## src/rtl/jesd204b_tx_link_ctrl.sv

```systemverilog
// jesd204b_tx_link_ctrl: JESD204B TX link sequencer (CGS/ILAS/DATA) with local LMFC for one lane.
// Optional JESD_TX_LINK_STATUS_EN adds resync_count and ilas_done status outputs.
module jesd204b_tx_link_ctrl #(
    parameter int LANE_DATA_WIDTH  = 32,
    parameter int OCTET_PER_SENT   = 4,
    parameter int OCTETS_PER_FR    = 2,
    parameter int FRAMES_PER_MF    = 10,
    parameter int ILAS_MF          = 4,
    parameter int SYNC_LOSS_CYCLES = 2
) (
    input  logic                       clk,
    input  logic                       reset,
    input  logic                       sync_n,
    input  logic [111:0]               in_config,
    input  logic [LANE_DATA_WIDTH-1:0] tx_data,
    output logic                       data_ready,
    output logic [LANE_DATA_WIDTH-1:0] lane_data,
    output logic [OCTET_PER_SENT-1:0]  charisk,
    output logic [1:0]                 link_state,
`ifdef JESD_TX_LINK_STATUS_EN
    output logic [7:0]                 resync_count,
    output logic                       ilas_done,
`endif
    output logic                       lmfc_pulse
);
    localparam int FK       = OCTETS_PER_FR * FRAMES_PER_MF;
    localparam int MF_BEATS = FK / OCTET_PER_SENT;
    localparam int CW       = MF_BEATS > 1 ? $clog2(MF_BEATS) : 1;
    localparam int MW       = ILAS_MF > 1 ? $clog2(ILAS_MF) : 1;
    localparam int LW       = SYNC_LOSS_CYCLES > 1 ? $clog2(SYNC_LOSS_CYCLES) : 1;

    typedef enum logic [1:0] {ST_CGS = 2'd0, ST_ILAS = 2'd1, ST_DATA = 2'd2} state_t;

    state_t                     state_q, state_d;
    logic [CW-1:0]              cnt_q;
    logic [MW-1:0]              ilas_mf_q, ilas_mf_d;
    logic [LW-1:0]              low_q, low_d;
    logic                       sync_q, lmfc_q, last_beat, loss;
    logic [1:0]                 link_state_q;
    logic [LANE_DATA_WIDTH-1:0] lane_q, lane_d, ilas_lane;
    logic [OCTET_PER_SENT-1:0]  isk_q, isk_d, ilas_isk;

    // {is_k, octet} for ILAS octet o of a multiframe; mf1 selects the config-carrying multiframe
    function automatic logic [8:0] ilas_octet(input int o, input logic mf1, input logic [111:0] cfg);
        return o == 0                          ? {1'b1, 8'h1C} :
               o == FK - 1                     ? {1'b1, 8'h7C} :
               mf1 && o == 1                   ? {1'b1, 8'h9C} :
               mf1 && o >= 2 && o <= 15        ? {1'b0, cfg[8*(15-o) +: 8]} :
                                                 {1'b0, o[7:0]};
    endfunction

    assign last_beat  = cnt_q == CW'(MF_BEATS - 1);
    assign loss       = state_q != ST_CGS && !sync_q && low_q == LW'(SYNC_LOSS_CYCLES - 1);
    assign data_ready = state_q == ST_DATA;
    assign lane_data  = lane_q;
    assign charisk    = isk_q;
    assign link_state = link_state_q;
    assign lmfc_pulse = lmfc_q;

    always_comb begin
        state_d   = state_q;
        ilas_mf_d = ilas_mf_q;
        low_d     = (state_q == ST_CGS || sync_q || loss) ? '0 : low_q + LW'(1);
        if (loss) begin
            state_d = ST_CGS;
        end else if (state_q == ST_CGS && last_beat && sync_q) begin
            state_d   = ST_ILAS;
            ilas_mf_d = '0;
        end else if (state_q == ST_ILAS && last_beat) begin
            state_d   = ilas_mf_q == MW'(ILAS_MF - 1) ? ST_DATA : ST_ILAS;
            ilas_mf_d = ilas_mf_q + MW'(1);
        end
    end

    always_comb begin
        ilas_lane = '0;
        ilas_isk  = '0;
        for (int i = 0; i < OCTET_PER_SENT; i++)
            {ilas_isk[OCTET_PER_SENT-1-i], ilas_lane[LANE_DATA_WIDTH-1-8*i -: 8]} =
                ilas_octet(int'(cnt_q) * OCTET_PER_SENT + i, ilas_mf_q == MW'(1), in_config);
        lane_d = state_q == ST_DATA ? tx_data : state_q == ST_ILAS ? ilas_lane : {OCTET_PER_SENT{8'hBC}};
        isk_d  = state_q == ST_ILAS ? ilas_isk : {OCTET_PER_SENT{state_q == ST_CGS}};
    end

    always_ff @(posedge clk) begin
        if (reset) begin
            state_q      <= ST_CGS;
            cnt_q        <= '0;
            ilas_mf_q    <= '0;
            low_q        <= '0;
            sync_q       <= 1'b0;
            lane_q       <= {OCTET_PER_SENT{8'hBC}};
            isk_q        <= '1;
            link_state_q <= 2'd0;
            lmfc_q       <= 1'b0;
        end else begin
            state_q      <= state_d;
            cnt_q        <= last_beat ? '0 : cnt_q + CW'(1);
            ilas_mf_q    <= ilas_mf_d;
            low_q        <= low_d;
            sync_q       <= sync_n;
            lane_q       <= lane_d;
            isk_q        <= isk_d;
            link_state_q <= state_q;
            lmfc_q       <= cnt_q == '0;
        end
    end

`ifdef JESD_TX_LINK_STATUS_EN
    logic [7:0] resync_q;
    logic       ilas_done_q;

    assign resync_count = resync_q;
    assign ilas_done    = ilas_done_q;

    // DATA is only entered from ILAS, so a DATA beat following a non-DATA beat is the first one
    always_ff @(posedge clk) begin
        if (reset) begin
            resync_q    <= '0;
            ilas_done_q <= 1'b0;
        end else begin
            resync_q    <= (loss && resync_q != 8'hFF) ? resync_q + 8'd1 : resync_q;
            ilas_done_q <= state_q == ST_DATA && link_state_q != 2'd2;
        end
    end
`endif
endmodule

```

## config.mk

```make
export PLATFORM = ihp-sg13g2
export DESIGN_NAME = jesd204b_tx_link_ctrl
export DESIGN_NICKNAME = d
export VERILOG_FILES = /design/src/rtl/jesd204b_tx_link_ctrl.sv
export SDC_FILE = /design/constraint.sdc
export NUM_CORES = 1
export LEC_CHECK = 0
export ABC_AREA = 1
export BUFFER_PORTS_ARGS = -buffer_cell sg13g2_buf_4
export CORE_ASPECT_RATIO = 1.1
export CORE_MARGIN = 20
export CORE_UTILIZATION = 51
export CTS_CLUSTER_SIZE = 6
export DETAILED_ROUTE_END_ITERATION = 12
export GPL_TIMING_DRIVEN = 0
export PLACE_DENSITY_LB_ADDON = 0.2
export SLEW_MARGIN = 10
export SYNTH_ARGS = -nofsm -noshare
export SYNTH_HDL_FRONTEND = slang
export SYNTH_SLANG_ARGS = --single-unit
```

## constraint.sdc

```tcl
create_clock -name clk -period 1.6 [get_ports clk]
set_input_delay 0.32 -clock clk [delete_from_list [all_inputs] [get_ports clk]]
set_output_delay 0.32 -clock clk [all_outputs]
set_load 0.01 [all_outputs]
```

==> results of run 1 <==
sequential cells by signal, indices dropped and copies added (netlist names):
register,cells
state_q,2
ilas_mf_q,2
sync_q,1
low_q,1
cnt_q,3
charisk,4
lmfc_pulse,1
lane_data,32
link_state,2
area by class of cell:
| class | instances | area share, % |
|---|---|---|
| multi-input cells | 360 | 32.3 |
| repair buffers | 210 | 31.8 |
| tie cells | 48 | 3.85 |
| plain buffers | 22 | 2.49 |
| inverters | 35 | 2.22 |
| flip-flops and latches | 48 | 26.0 |
| clock buffers | 9 | 1.44 |
power breakdown:
group	internal, mW	total [mW]	switching, mW
Clock	0.207	0.465	0.258
Sequential	1.55	1.55	0.00533
Combinational	0.279	0.486	0.207
worst register-to-register path, stage by stage (launching register included):
cell and delay, ns:
dfrbpq_1 0.19, buf_8 0.08, buf_1 0.15, nor2_2 0.17
buf_4 0.15, buf_2 0.14, nor2_2 0.07, buf_1 0.16
nand2_1 0.08, nand2_1 0.08, nand2_1 0.06, nand2_1 0.04
kinds of logic (layout without fill, tap and decap cells):
group                  after synthesis  in the layout  synth area share [%]
AND/OR/NAND/NOR                    320            320                  44.6
XOR/XNOR                             2              2                 0.509
AO/OA/AOI/OAI                       38             38                  6.07
other                                1             48                 0.127
flip-flops                          48             48                  41.2
buffers and inverters               57            276                  7.47
cells in the mapped netlist:
cell	count
nand2b_1	19
nand2_1	184
nor2_2	6
inv_2	3
xnor2_1	1
nor2b_1	32
dfrbpq_1	48
nor2_1	35
buf_1	8
xor2_1	1
nand4_1	2
tiehi	1
nand3b_1	1
nand3_1	23
a21oi_1	25
buf_2	10
buf_8	2
o21ai_1	12
nor3_1	13
a22oi_1	1
nand2_2	3
buf_4	2
inv_4	1
nor3_2	2
inv_1	31
layer usage:
layer / global-route usage, % / wire (µm)
Metal5: 0 / 49
Metal4: 1.43 / 1290
Metal3: 17.6 / 7550
Metal2: 31.7 / 9610
worst max path at each step:
| stage | cells after the start | startpoint | slack [ns] | endpoint |
|---|---|---|---|---|
| 6_report | 11 | cnt_q[0] | 0.13 | lane_data[31] |
| 5_1_grt | 11 | cnt_q[0] | 0.04 | lane_data[31] |
| 4_1_cts | 11 | cnt_q[0] | 0.06 | lane_data[31] |
| 3_5_place_dp | 11 | cnt_q[0] | 0.08 | lane_data[31] |
| 3_3_place_gp | 4 | state_q[1] | 0.49 | data_ready |
| 2_1_floorplan | 8 | cnt_q[2] | 0.73 | lane_data[21] |
layout by cell type (no fill, tap or decap):
cell,n
buf_2,11
nand4_1,2
xnor2_1,1
buf_4,197
nor3_1,13
nor2_2,6
buf_1,31
nand2b_1,19
nor2b_1,32
nor3_2,2
a21oi_1,25
nand3_1,23
xor2_1,1
tiehi,48
o21ai_1,12
buf_8,2
dfrbpq_1,48
nand2_1,184
inv_4,1
nor2_1,35
nand2_2,3
inv_2,3
inv_1,31
nand3b_1,1
a22oi_1,1
metrics by stage:
stage | std cells | hold slack [ns] | power, mW
final | 732 | 0.240 | 2.51
after global routing | 732 | 0.221 | 2.59
after CTS | 732 | 0.230 | 2.51
after detailed placement | 723 | 0.256 | 2.05
after global placement | 699 | 0.249 | 2.02
after floorplan | 513 | 0.236 | 1.78
==> flow_metrics.py, run 1 <==
metrics = {
    "yosys": {
        "syn_area_per_cell_um2": 12.2,
        "synthCells": 466,
        "yosys-top-cells-area": "dfrbpq_1, nand2_1, nor2b_1",
        "ys_seq_elements": 48,
        "ys_seq_area_share_pct": 41.2,
        "synth_area_mm2": 0.00570,
        "synth_top_area_share_pct": 41.2,
        "ys_types": 25,
        "yosysWarnings": 1,
        "yosys.area.top_type": "dfrbpq_1",
    },
    "clock_tree": {
        "cts_buffer_depth": 2,
        "cts.clk_slew.worst_paths_ns": 0.05,
        "cts_tree": "built",
        "clk_latency_ns": 0.23,
        "htree_levels": 3,
        "root_buffer": "buf_4",
        "cts_hold_buf": 0,
        "cts.sinks": 48,
        "postCtsSetupBuffers": 0,
        "post_cts_resized": 0,
        "cts_inserted_buffers": 9,
    },
    "timing": {
        "tightestPinTransition_ns": 0.238,
        "drv_fanout": 0,
        "hold_violations": 0,
        "drv_slew": 0,
        "maxSlewHeadroom_pct": 90.5,
        "period_needed_ns": 1.47,
        "fmax_mhz": 680,
        "setup_viol": 0,
        "min_period_over_period_pct": 91.9,
        "timing.final.ws_setup_ns": 0.129,
        "fin_setup_tns_ns": 0,
        "finalClockSkew_ns": 0.00857,
        "rsz0062_at_grt": "no",
    },
    "placement": {
        "dp_hpwl_mm": 16.1,
        "port_buffers": 186,
        "placed_area_mm2": 0.00892,
        "pre_cts_ws_ns": 0.0786,
        "gp_congestion": 0.622,
    },
    "finish": {
        "drive_gt1_share_pct": 30.7,
        "fin_area_mm2": 0.00905,
        "fin_util_pct": 85.3,
        "area_growth_pct": 58.7,
        "fill_cells": 427,
        "multi_input_area_mm2": 0.00292,
        "regArea_mm2": 0.00235,
        "n_antenna_cell": 0,
        "fin_nets": 881,
    },
    "floorplanning": {
        "die_h_um": 151,
        "tap_cells": 0,
        "core_mm2": 0.0106,
        "die_w_um": 141,
        "start_util_pct": 53.7,
        "fp-row-count": 28,
        "pin_count": 187,
        "dieArea_mm2": 0.0213,
    },
    "setup_path": {
        "r2r_cells": 11,
        "setup.worst_path.end_class": "flip-flop",
        "path_class": "flip-flop to flip-flop",
        "r2r_slack_ns": 0.13,
        "cpPeakStageDelay_ns": 0.19,
        "r2r_start": "cnt_q[0]",
        "reg2reg_to": "lane_data[31]",
        "slowest_stage": "dfrbpq_1",
        "cp.arrival_ns": 1.59,
        "critPathMaxFanout": 8,
        "cp-start-kind": "flip-flop",
        "crit_buf_inv": 5,
        "cp.required_ns": 1.72,
        "path_cells": "buf_8 > buf_1 > nor2_2 > buf_4 > buf_2 > nor2_2 > buf_1 > nand2_1 > nand2_1 > nand2_1 > nand2_1",
        "crit_family": "buffers and inverters",
        "cp_common_cell": "nand2_1",
    },
    "pwr": {
        "powerDensity_mw_per_mm2": 277,
        "ir_drop_mv": 2.77,
        "power_leakage_nw": 174,
    },
    "routing": {
        "drc": 0,
        "dr.pass1.iters": 5,
        "wl_per_cell_um": 25.3,
        "ant_nets": 0,
        "wirelength_mm": 18.5,
        "via_per_inst": 5.09,
        "num_vias": 3728,
        "drt_iter0_drc": 191,
    },
    "status": {
        "run_status": "finished clean",
    },
    "global_routing": {
        "grt_pass1_vias": 3741,
        "grt_max_degree": 9,
        "antenna_found_initial": 0,
        "grt-ovfl-total": 0,
        "grtUsageTotal_pct": 12.1,
        "grt_pass1_wl_mm": 27.3,
    },
    "hold_path": {
        "min_from": "sync_n",
        "hp-class": "input port to flip-flop",
        "whs_path_depth": 2,
        "hold-path-endpoint": "sync_q",
    },
    "job": {
        "maxCapViolations": 0,
    },
}
Note: power is estimated with default switching activity, not from simulation.
==> run 2, diff against run 1 <==
--- a/config.mk
+++ b/config.mk
@@ -7,9 +7,11 @@
 export LEC_CHECK = 0
 export ABC_AREA = 1
 export BUFFER_PORTS_ARGS = -buffer_cell sg13g2_buf_4
+export CELL_PAD_IN_SITES_DETAIL_PLACEMENT = 1
+export CELL_PAD_IN_SITES_GLOBAL_PLACEMENT = 2
 export CORE_ASPECT_RATIO = 1.1
 export CORE_MARGIN = 20
-export CORE_UTILIZATION = 51
+export CORE_UTILIZATION = 28
 export CTS_CLUSTER_SIZE = 6
 export DETAILED_ROUTE_END_ITERATION = 12
 export GPL_TIMING_DRIVEN = 0
==> flow_metrics.py, run 2 (synthesis results as in run 1) <==
metrics = {
    "setup_path": {
        "path_cells": "buf_8 > buf_1 > nor2_2 > buf_4 > buf_2 > nor2_2 > buf_1 > nand2_1 > nand2_1 > nand2_1 > nand2_1",
        "cp.arrival_ns": 1.49,
        "slowest_stage": "dfrbpq_1",
        "crit_family": "buffers and inverters",
        "cp-start-kind": "flip-flop",
        "crit_buf_inv": 5,
        "cp.required_ns": 1.65,
        "cp_common_cell": "nand2_1",
        "critPathMaxFanout": 8,
        "cpPeakStageDelay_ns": 0.19,
        "setup.worst_path.end_class": "flip-flop",
        "path_class": "flip-flop to flip-flop",
    },
    "routing": {
        "dr.pass1.iters": 4,
        "drc": 0,
        "wl_per_cell_um": 28.2,
        "ant_nets": 0,
        "via_per_inst": 4.79,
        "drt_iter0_drc": 163,
        "num_vias": 3508,
        "wirelength_mm": 20.7,
    },
    "global_routing": {
        "antenna_found_initial": 0,
        "grtUsageTotal_pct": 8.45,
        "grt_pass1_vias": 3930,
        "grt-ovfl-total": 0,
        "grt_max_degree": 9,
        "grt_pass1_wl_mm": 30.4,
    },
    "floorplanning": {
        "dieArea_mm2": 0.0334,
        "die_w_um": 176,
        "fp-row-count": 38,
        "die_h_um": 190,
        "core_mm2": 0.0195,
        "start_util_pct": 29.2,
        "pin_count": 187,
        "tap_cells": 0,
    },
    "finish": {
        "n_antenna_cell": 0,
        "final_cell_mix": "buf_4, nand2_1, dfrbpq_1, tiehi, nor2_1",
        "area_growth_pct": 60.1,
        "final_common_cell": "buf_4",
        "largest_register_ffs": 32,
        "fin_nets": 881,
        "drive_gt1_share_pct": 30.7,
        "fill_cells": 1485,
        "fin_area_mm2": 0.00913,
    },
    "clock_tree": {
        "cts_tree": "built",
        "cts.clk_slew.worst_paths_ns": 0.03,
        "cts.sinks": 48,
        "cts_inserted_buffers": 9,
        "clk_latency_ns": 0.18,
        "cts_buffer_depth": 2,
        "cts_hold_buf": 0,
        "postCtsSetupBuffers": 0,
        "htree_levels": 3,
        "root_buffer": "buf_8",
    },
    "timing": {
        "maxSlewHeadroom_pct": 90.1,
        "period_needed_ns": 1.44,
        "hold_violations": 0,
        "setup_viol": 0,
        "fin_setup_tns_ns": 0,
        "rsz0062_at_grt": "no",
        "finalClockSkew_ns": 0.00297,
        "min_period_over_period_pct": 89.9,
        "drv_slew": 0,
        "drv_fanout": 0,
        "tightestPinTransition_ns": 0.247,
        "fmax_mhz": 696,
    },
    "placement": {
        "port_buffers": 186,
        "gp_congestion": 0.600,
        "placed_area_mm2": 0.00892,
        "dp_hpwl_mm": 18.2,
    },
    "pwr": {
        "powerDensity_mw_per_mm2": 303,
        "power_leakage_nw": 637,
        "ir_drop_mv": 22.0,
    },
    "status": {
        "run_status": "finished clean",
    },
    "job": {
        "maxCapViolations": 0,
    },
    "hold_path": {
        "hp-class": "flip-flop to flip-flop",
    },
}
-- run 2: changes by cell type in the layout (fill, tap and decap cells not counted) --
cell   before  now
buf_4     197  188
buf_8       2   11
-- run 2: worst paths after layout --
| kind | from | to | cells after the start | slack [ns] |
|---|---|---|---|---|
| min reg2reg | low_q | low_q | 1 | 0.26 |
| max reg2reg | cnt_q[0] | lane_data[21] | 11 | 0.16 |
| min | low_q | low_q | 1 | 0.26 |
| max | cnt_q[0] | lane_data[21] | 11 | 0.16 |
-- run 2: worst reg2reg max path: stages (launching register included) --
cell	delay (ns)
dfrbpq_1	0.19
buf_8	0.07
buf_1	0.18
nor2_2	0.13
buf_4	0.11
buf_2	0.13
nor2_2	0.09
buf_1	0.18
nand2_1	0.11
nand2_1	0.05
nand2_1	0.05
nand2_1	0.04
-- run 2: power breakdown --
group / internal (mW) / total [mW] / switching (mW)
Sequential: 1.56 / 1.56 / 0.00515
Clock: 0.414 / 0.720 / 0.306
Combinational: 0.279 / 0.490 / 0.211
Total: 2.25 / 2.77 / 0.523
-- run 2: metrics by stage --
step                      std cells  hold WS, ns  setup WS [ns]  power (mW)  util, %
after global routing            732        0.273         0.0201        2.89     46.8
final                           732        0.262          0.162        2.77     46.8
after global placement          699        0.248          0.452        2.04     44.8
after floorplan                 513        0.236          0.735        1.78        -
after detailed placement        723        0.252         0.0603        2.07     45.7
after CTS                       732        0.262         0.0540        2.80     46.8
-- run 2: what timing repair did --
item | CTS | global route
endpoints found under the hold margin | 0 | 0
endpoints found under the setup margin | 0 | 7
resized for setup | 0 | 1
-- run 2: metal layers --
layer	track usage [%]	vias to the layer above	wire length, µm
Metal2	20.3	1521	10500
Metal5	0	-	0
Metal1	-	1965	-
Metal4	0	0	301
Metal3	14.1	22	9870
-- run 2: area by class of cell --
type	count	area (µm²)	area share, %
plain buffers	22	225	2.46
inverters	35	201	2.21
tie cells	48	348	3.81
flip-flops and latches	48	2350	25.7
clock buffers	9	212	2.32
multi-input cells	360	2920	32.0
repair buffers	210	2880	31.5
==> run 3, diff against run 2 <==
--- a/config.mk
+++ b/config.mk
@@ -5,13 +5,12 @@
 export SDC_FILE = /design/constraint.sdc
 export NUM_CORES = 1
 export LEC_CHECK = 0
-export ABC_AREA = 1
 export BUFFER_PORTS_ARGS = -buffer_cell sg13g2_buf_4
 export CELL_PAD_IN_SITES_DETAIL_PLACEMENT = 1
 export CELL_PAD_IN_SITES_GLOBAL_PLACEMENT = 2
 export CORE_ASPECT_RATIO = 1.1
 export CORE_MARGIN = 20
-export CORE_UTILIZATION = 28
+export CORE_UTILIZATION = 29
 export CTS_CLUSTER_SIZE = 6
 export DETAILED_ROUTE_END_ITERATION = 12
 export GPL_TIMING_DRIVEN = 0
==> flow_metrics.py, run 3 <==
metrics = {
    "global_routing": {
        "antenna_found_initial": 0,
        "grt_pass1_wl_mm": 27.3,
        "grtUsageTotal_pct": 8.60,
        "grt-ovfl-total": 0,
        "grt_pass1_vias": 3253,
        "grt_max_degree": 9,
    },
    "timing": {
        "hold_violations": 0,
        "rsz0062_at_grt": "no",
        "fin_setup_tns_ns": 0,
        "drv_slew": 0,
        "finalClockSkew_ns": 0.00489,
        "maxSlewHeadroom_pct": 85.3,
        "tightestPinTransition_ns": 0.369,
        "drv_fanout": 0,
        "hold_slack_ns": 0.236,
        "period_needed_ns": 1.45,
        "fmax_mhz": 689,
        "setup_viol": 0,
        "min_period_over_period_pct": 90.7,
    },
    "finish": {
        "fin_area_mm2": 0.00849,
        "fin_nets": 711,
        "area_growth_pct": 64.4,
        "final_common_cell": "buf_4",
        "largest_register_ffs": 32,
        "n_antenna_cell": 0,
        "fin_util_pct": 49.2,
        "final_cell_mix": "buf_4, dfrbpq_1, tiehi, a22oi_1",
        "drive_gt1_share_pct": 38.4,
    },
    "yosys": {
        "synthCells": 299,
        "synth_ff_type": "dfrbpq_1",
        "synth_most_common_cell": "dfrbpq_1",
        "ys_types": 28,
        "synthSimpleGateAreaFrac_pct": 17.9,
        "synth_commonest_cells": "dfrbpq_1, a22oi_1, nand2_1, inv_1, o21ai_1",
        "yosysWarnings": 1,
        "synth-compound-area-share_pct": 14.1,
        "ys_seq_elements": 48,
        "ys_seq_area_share_pct": 45.5,
        "synthXorXnorAreaFrac_pct": 0.281,
        "yosys.area.top_type": "dfrbpq_1",
        "synth_comb_area_leader": "simple AND/OR/NAND/NOR gates",
        "synth_top_area_share_pct": 45.5,
        "yosys-top-cells-area": "dfrbpq_1, mux4_1, a22oi_1",
        "synth_mux_area_share_pct": 15.7,
        "syn_area_per_cell_um2": 17.3,
        "synth_area_mm2": 0.00516,
    },
    "setup_path": {
        "critPathMaxFanout": 8,
        "cp-start-kind": "flip-flop",
        "cp.arrival_ns": 1.55,
        "slowest_stage": "nor2_2",
        "cp.required_ns": 1.70,
        "setup.worst_path.end_class": "flip-flop",
        "cp_common_cell": "nand2b_1",
        "path_cells": "nand2b_1 > nor2_2 > buf_2 > buf_1 > nand2b_1 > a22oi_1",
        "cpPeakStageDelay_ns": 0.26,
        "path_class": "flip-flop to flip-flop",
    },
    "clock_tree": {
        "cts_inserted_buffers": 9,
        "cts.sinks": 48,
        "root_buffer": "buf_4",
        "clk_latency_ns": 0.23,
        "htree_levels": 3,
        "cts.clk_slew.worst_paths_ns": 0.05,
        "cts_hold_buf": 0,
        "cts_buffer_depth": 2,
        "cts_tree": "built",
    },
    "floorplanning": {
        "dieArea_mm2": 0.0301,
        "die_w_um": 167,
        "die_h_um": 180,
        "tap_cells": 0,
        "fp-row-count": 36,
        "start_util_pct": 29.9,
        "pin_count": 187,
        "core_mm2": 0.0172,
    },
    "status": {
        "run_status": "finished clean",
    },
    "job": {
        "maxCapViolations": 0,
    },
    "routing": {
        "drc": 0,
        "wirelength_mm": 19.6,
        "wl_per_cell_um": 34.9,
        "num_vias": 3022,
        "dr.pass1.iters": 4,
        "ant_nets": 0,
        "via_per_inst": 5.38,
        "drt_iter0_drc": 104,
    },
    "pwr": {
        "power_leakage_nw": 564,
        "ir_drop_mv": 5.47,
        "powerDensity_mw_per_mm2": 317,
        "total_power_mw": 2.69,
    },
    "placement": {
        "placed_area_mm2": 0.00835,
        "dp_hpwl_mm": 17.1,
        "port_buffers": 185,
        "gp_congestion": 0.584,
    },
    "hold_path": {
        "hp-class": "input port to flip-flop",
    },
}
## run 3: cell types whose count changed after synthesis, moves of 7 or more
cell and change:
nor2_1 -22, nand2_1 -157, nor2b_1 -20, a22oi_1 +27
o21ai_1 +7, inv_1 -7, mux2_1 +11, nand3_1 -15
mux4_1 +16, a221oi_1 +8, and2_1 +8, a21oi_1 -10
## run 3: layout make-up
type	instances	area, µm²
timing repair buffer	207	2850
tie	48	348
buffer	21	189
fill	1183	8760
inverter	25	138
multi-input combinational	204	2480
clock buffer	9	131
sequential	48	2350
## run 3: logic make-up (layout without fill, tap and decap cells)
kind of cell,count (synthesis),in the layout
buf+inv,46,262
other cells,1,48
xor+xnor,1,1
compound gates,70,70
mux,27,27
simple gates,106,106
flops,48,48
## run 3: path summary, 6_finish.rpt
path	start	to	slack, ns	depth (start not counted)
max	ilas_mf_q[1]	lane_data[21]	0.15	6
min	sync_n	sync_q	0.24	2
max reg2reg	ilas_mf_q[1]	lane_data[21]	0.15	6
min reg2reg	low_q	low_q	0.26	1
## run 3: routing by layer
layer,global-route usage [%],routed length (µm),vias up
Metal5,0,0,-
Metal4,0,306,0
Metal3,13.0,8380,46
Metal2,22.7,10900,1371
Metal1,-,-,1605
## run 3: critical path: cells and delay by family (launching register included)
| family | cells | cell delay, ns |
|---|---|---|
| simple gates | 3 | 0.61 |
| buf+inv | 2 | 0.40 |
| flops | 1 | 0.23 |
| compound gates | 1 | 0.09 |
## run 3: repair_timing
item | CTS | global route
setup buffers | 0 | 0
setup endpoints to repair | 8 | 7
gates resized for setup | 1 | 3
## run 3: where the power goes
group	internal, mW	total, mW	switching [mW]
logic	0.390	0.642	0.252
clock network	0.208	0.485	0.277
registers	1.56	1.57	0.00700
total	2.16	2.69	0.535
## run 3: stage by stage
| stage | std cells | worst slack [ns] |
|---|---|---|
| after floorplan | 346 | 0.610 |
| after global placement | 531 | 0.163 |
| after detailed placement | 553 | -0.0878 |
| after CTS | 562 | 0.0387 |
| after global routing | 562 | 0.0452 |
| final | 562 | 0.149 |
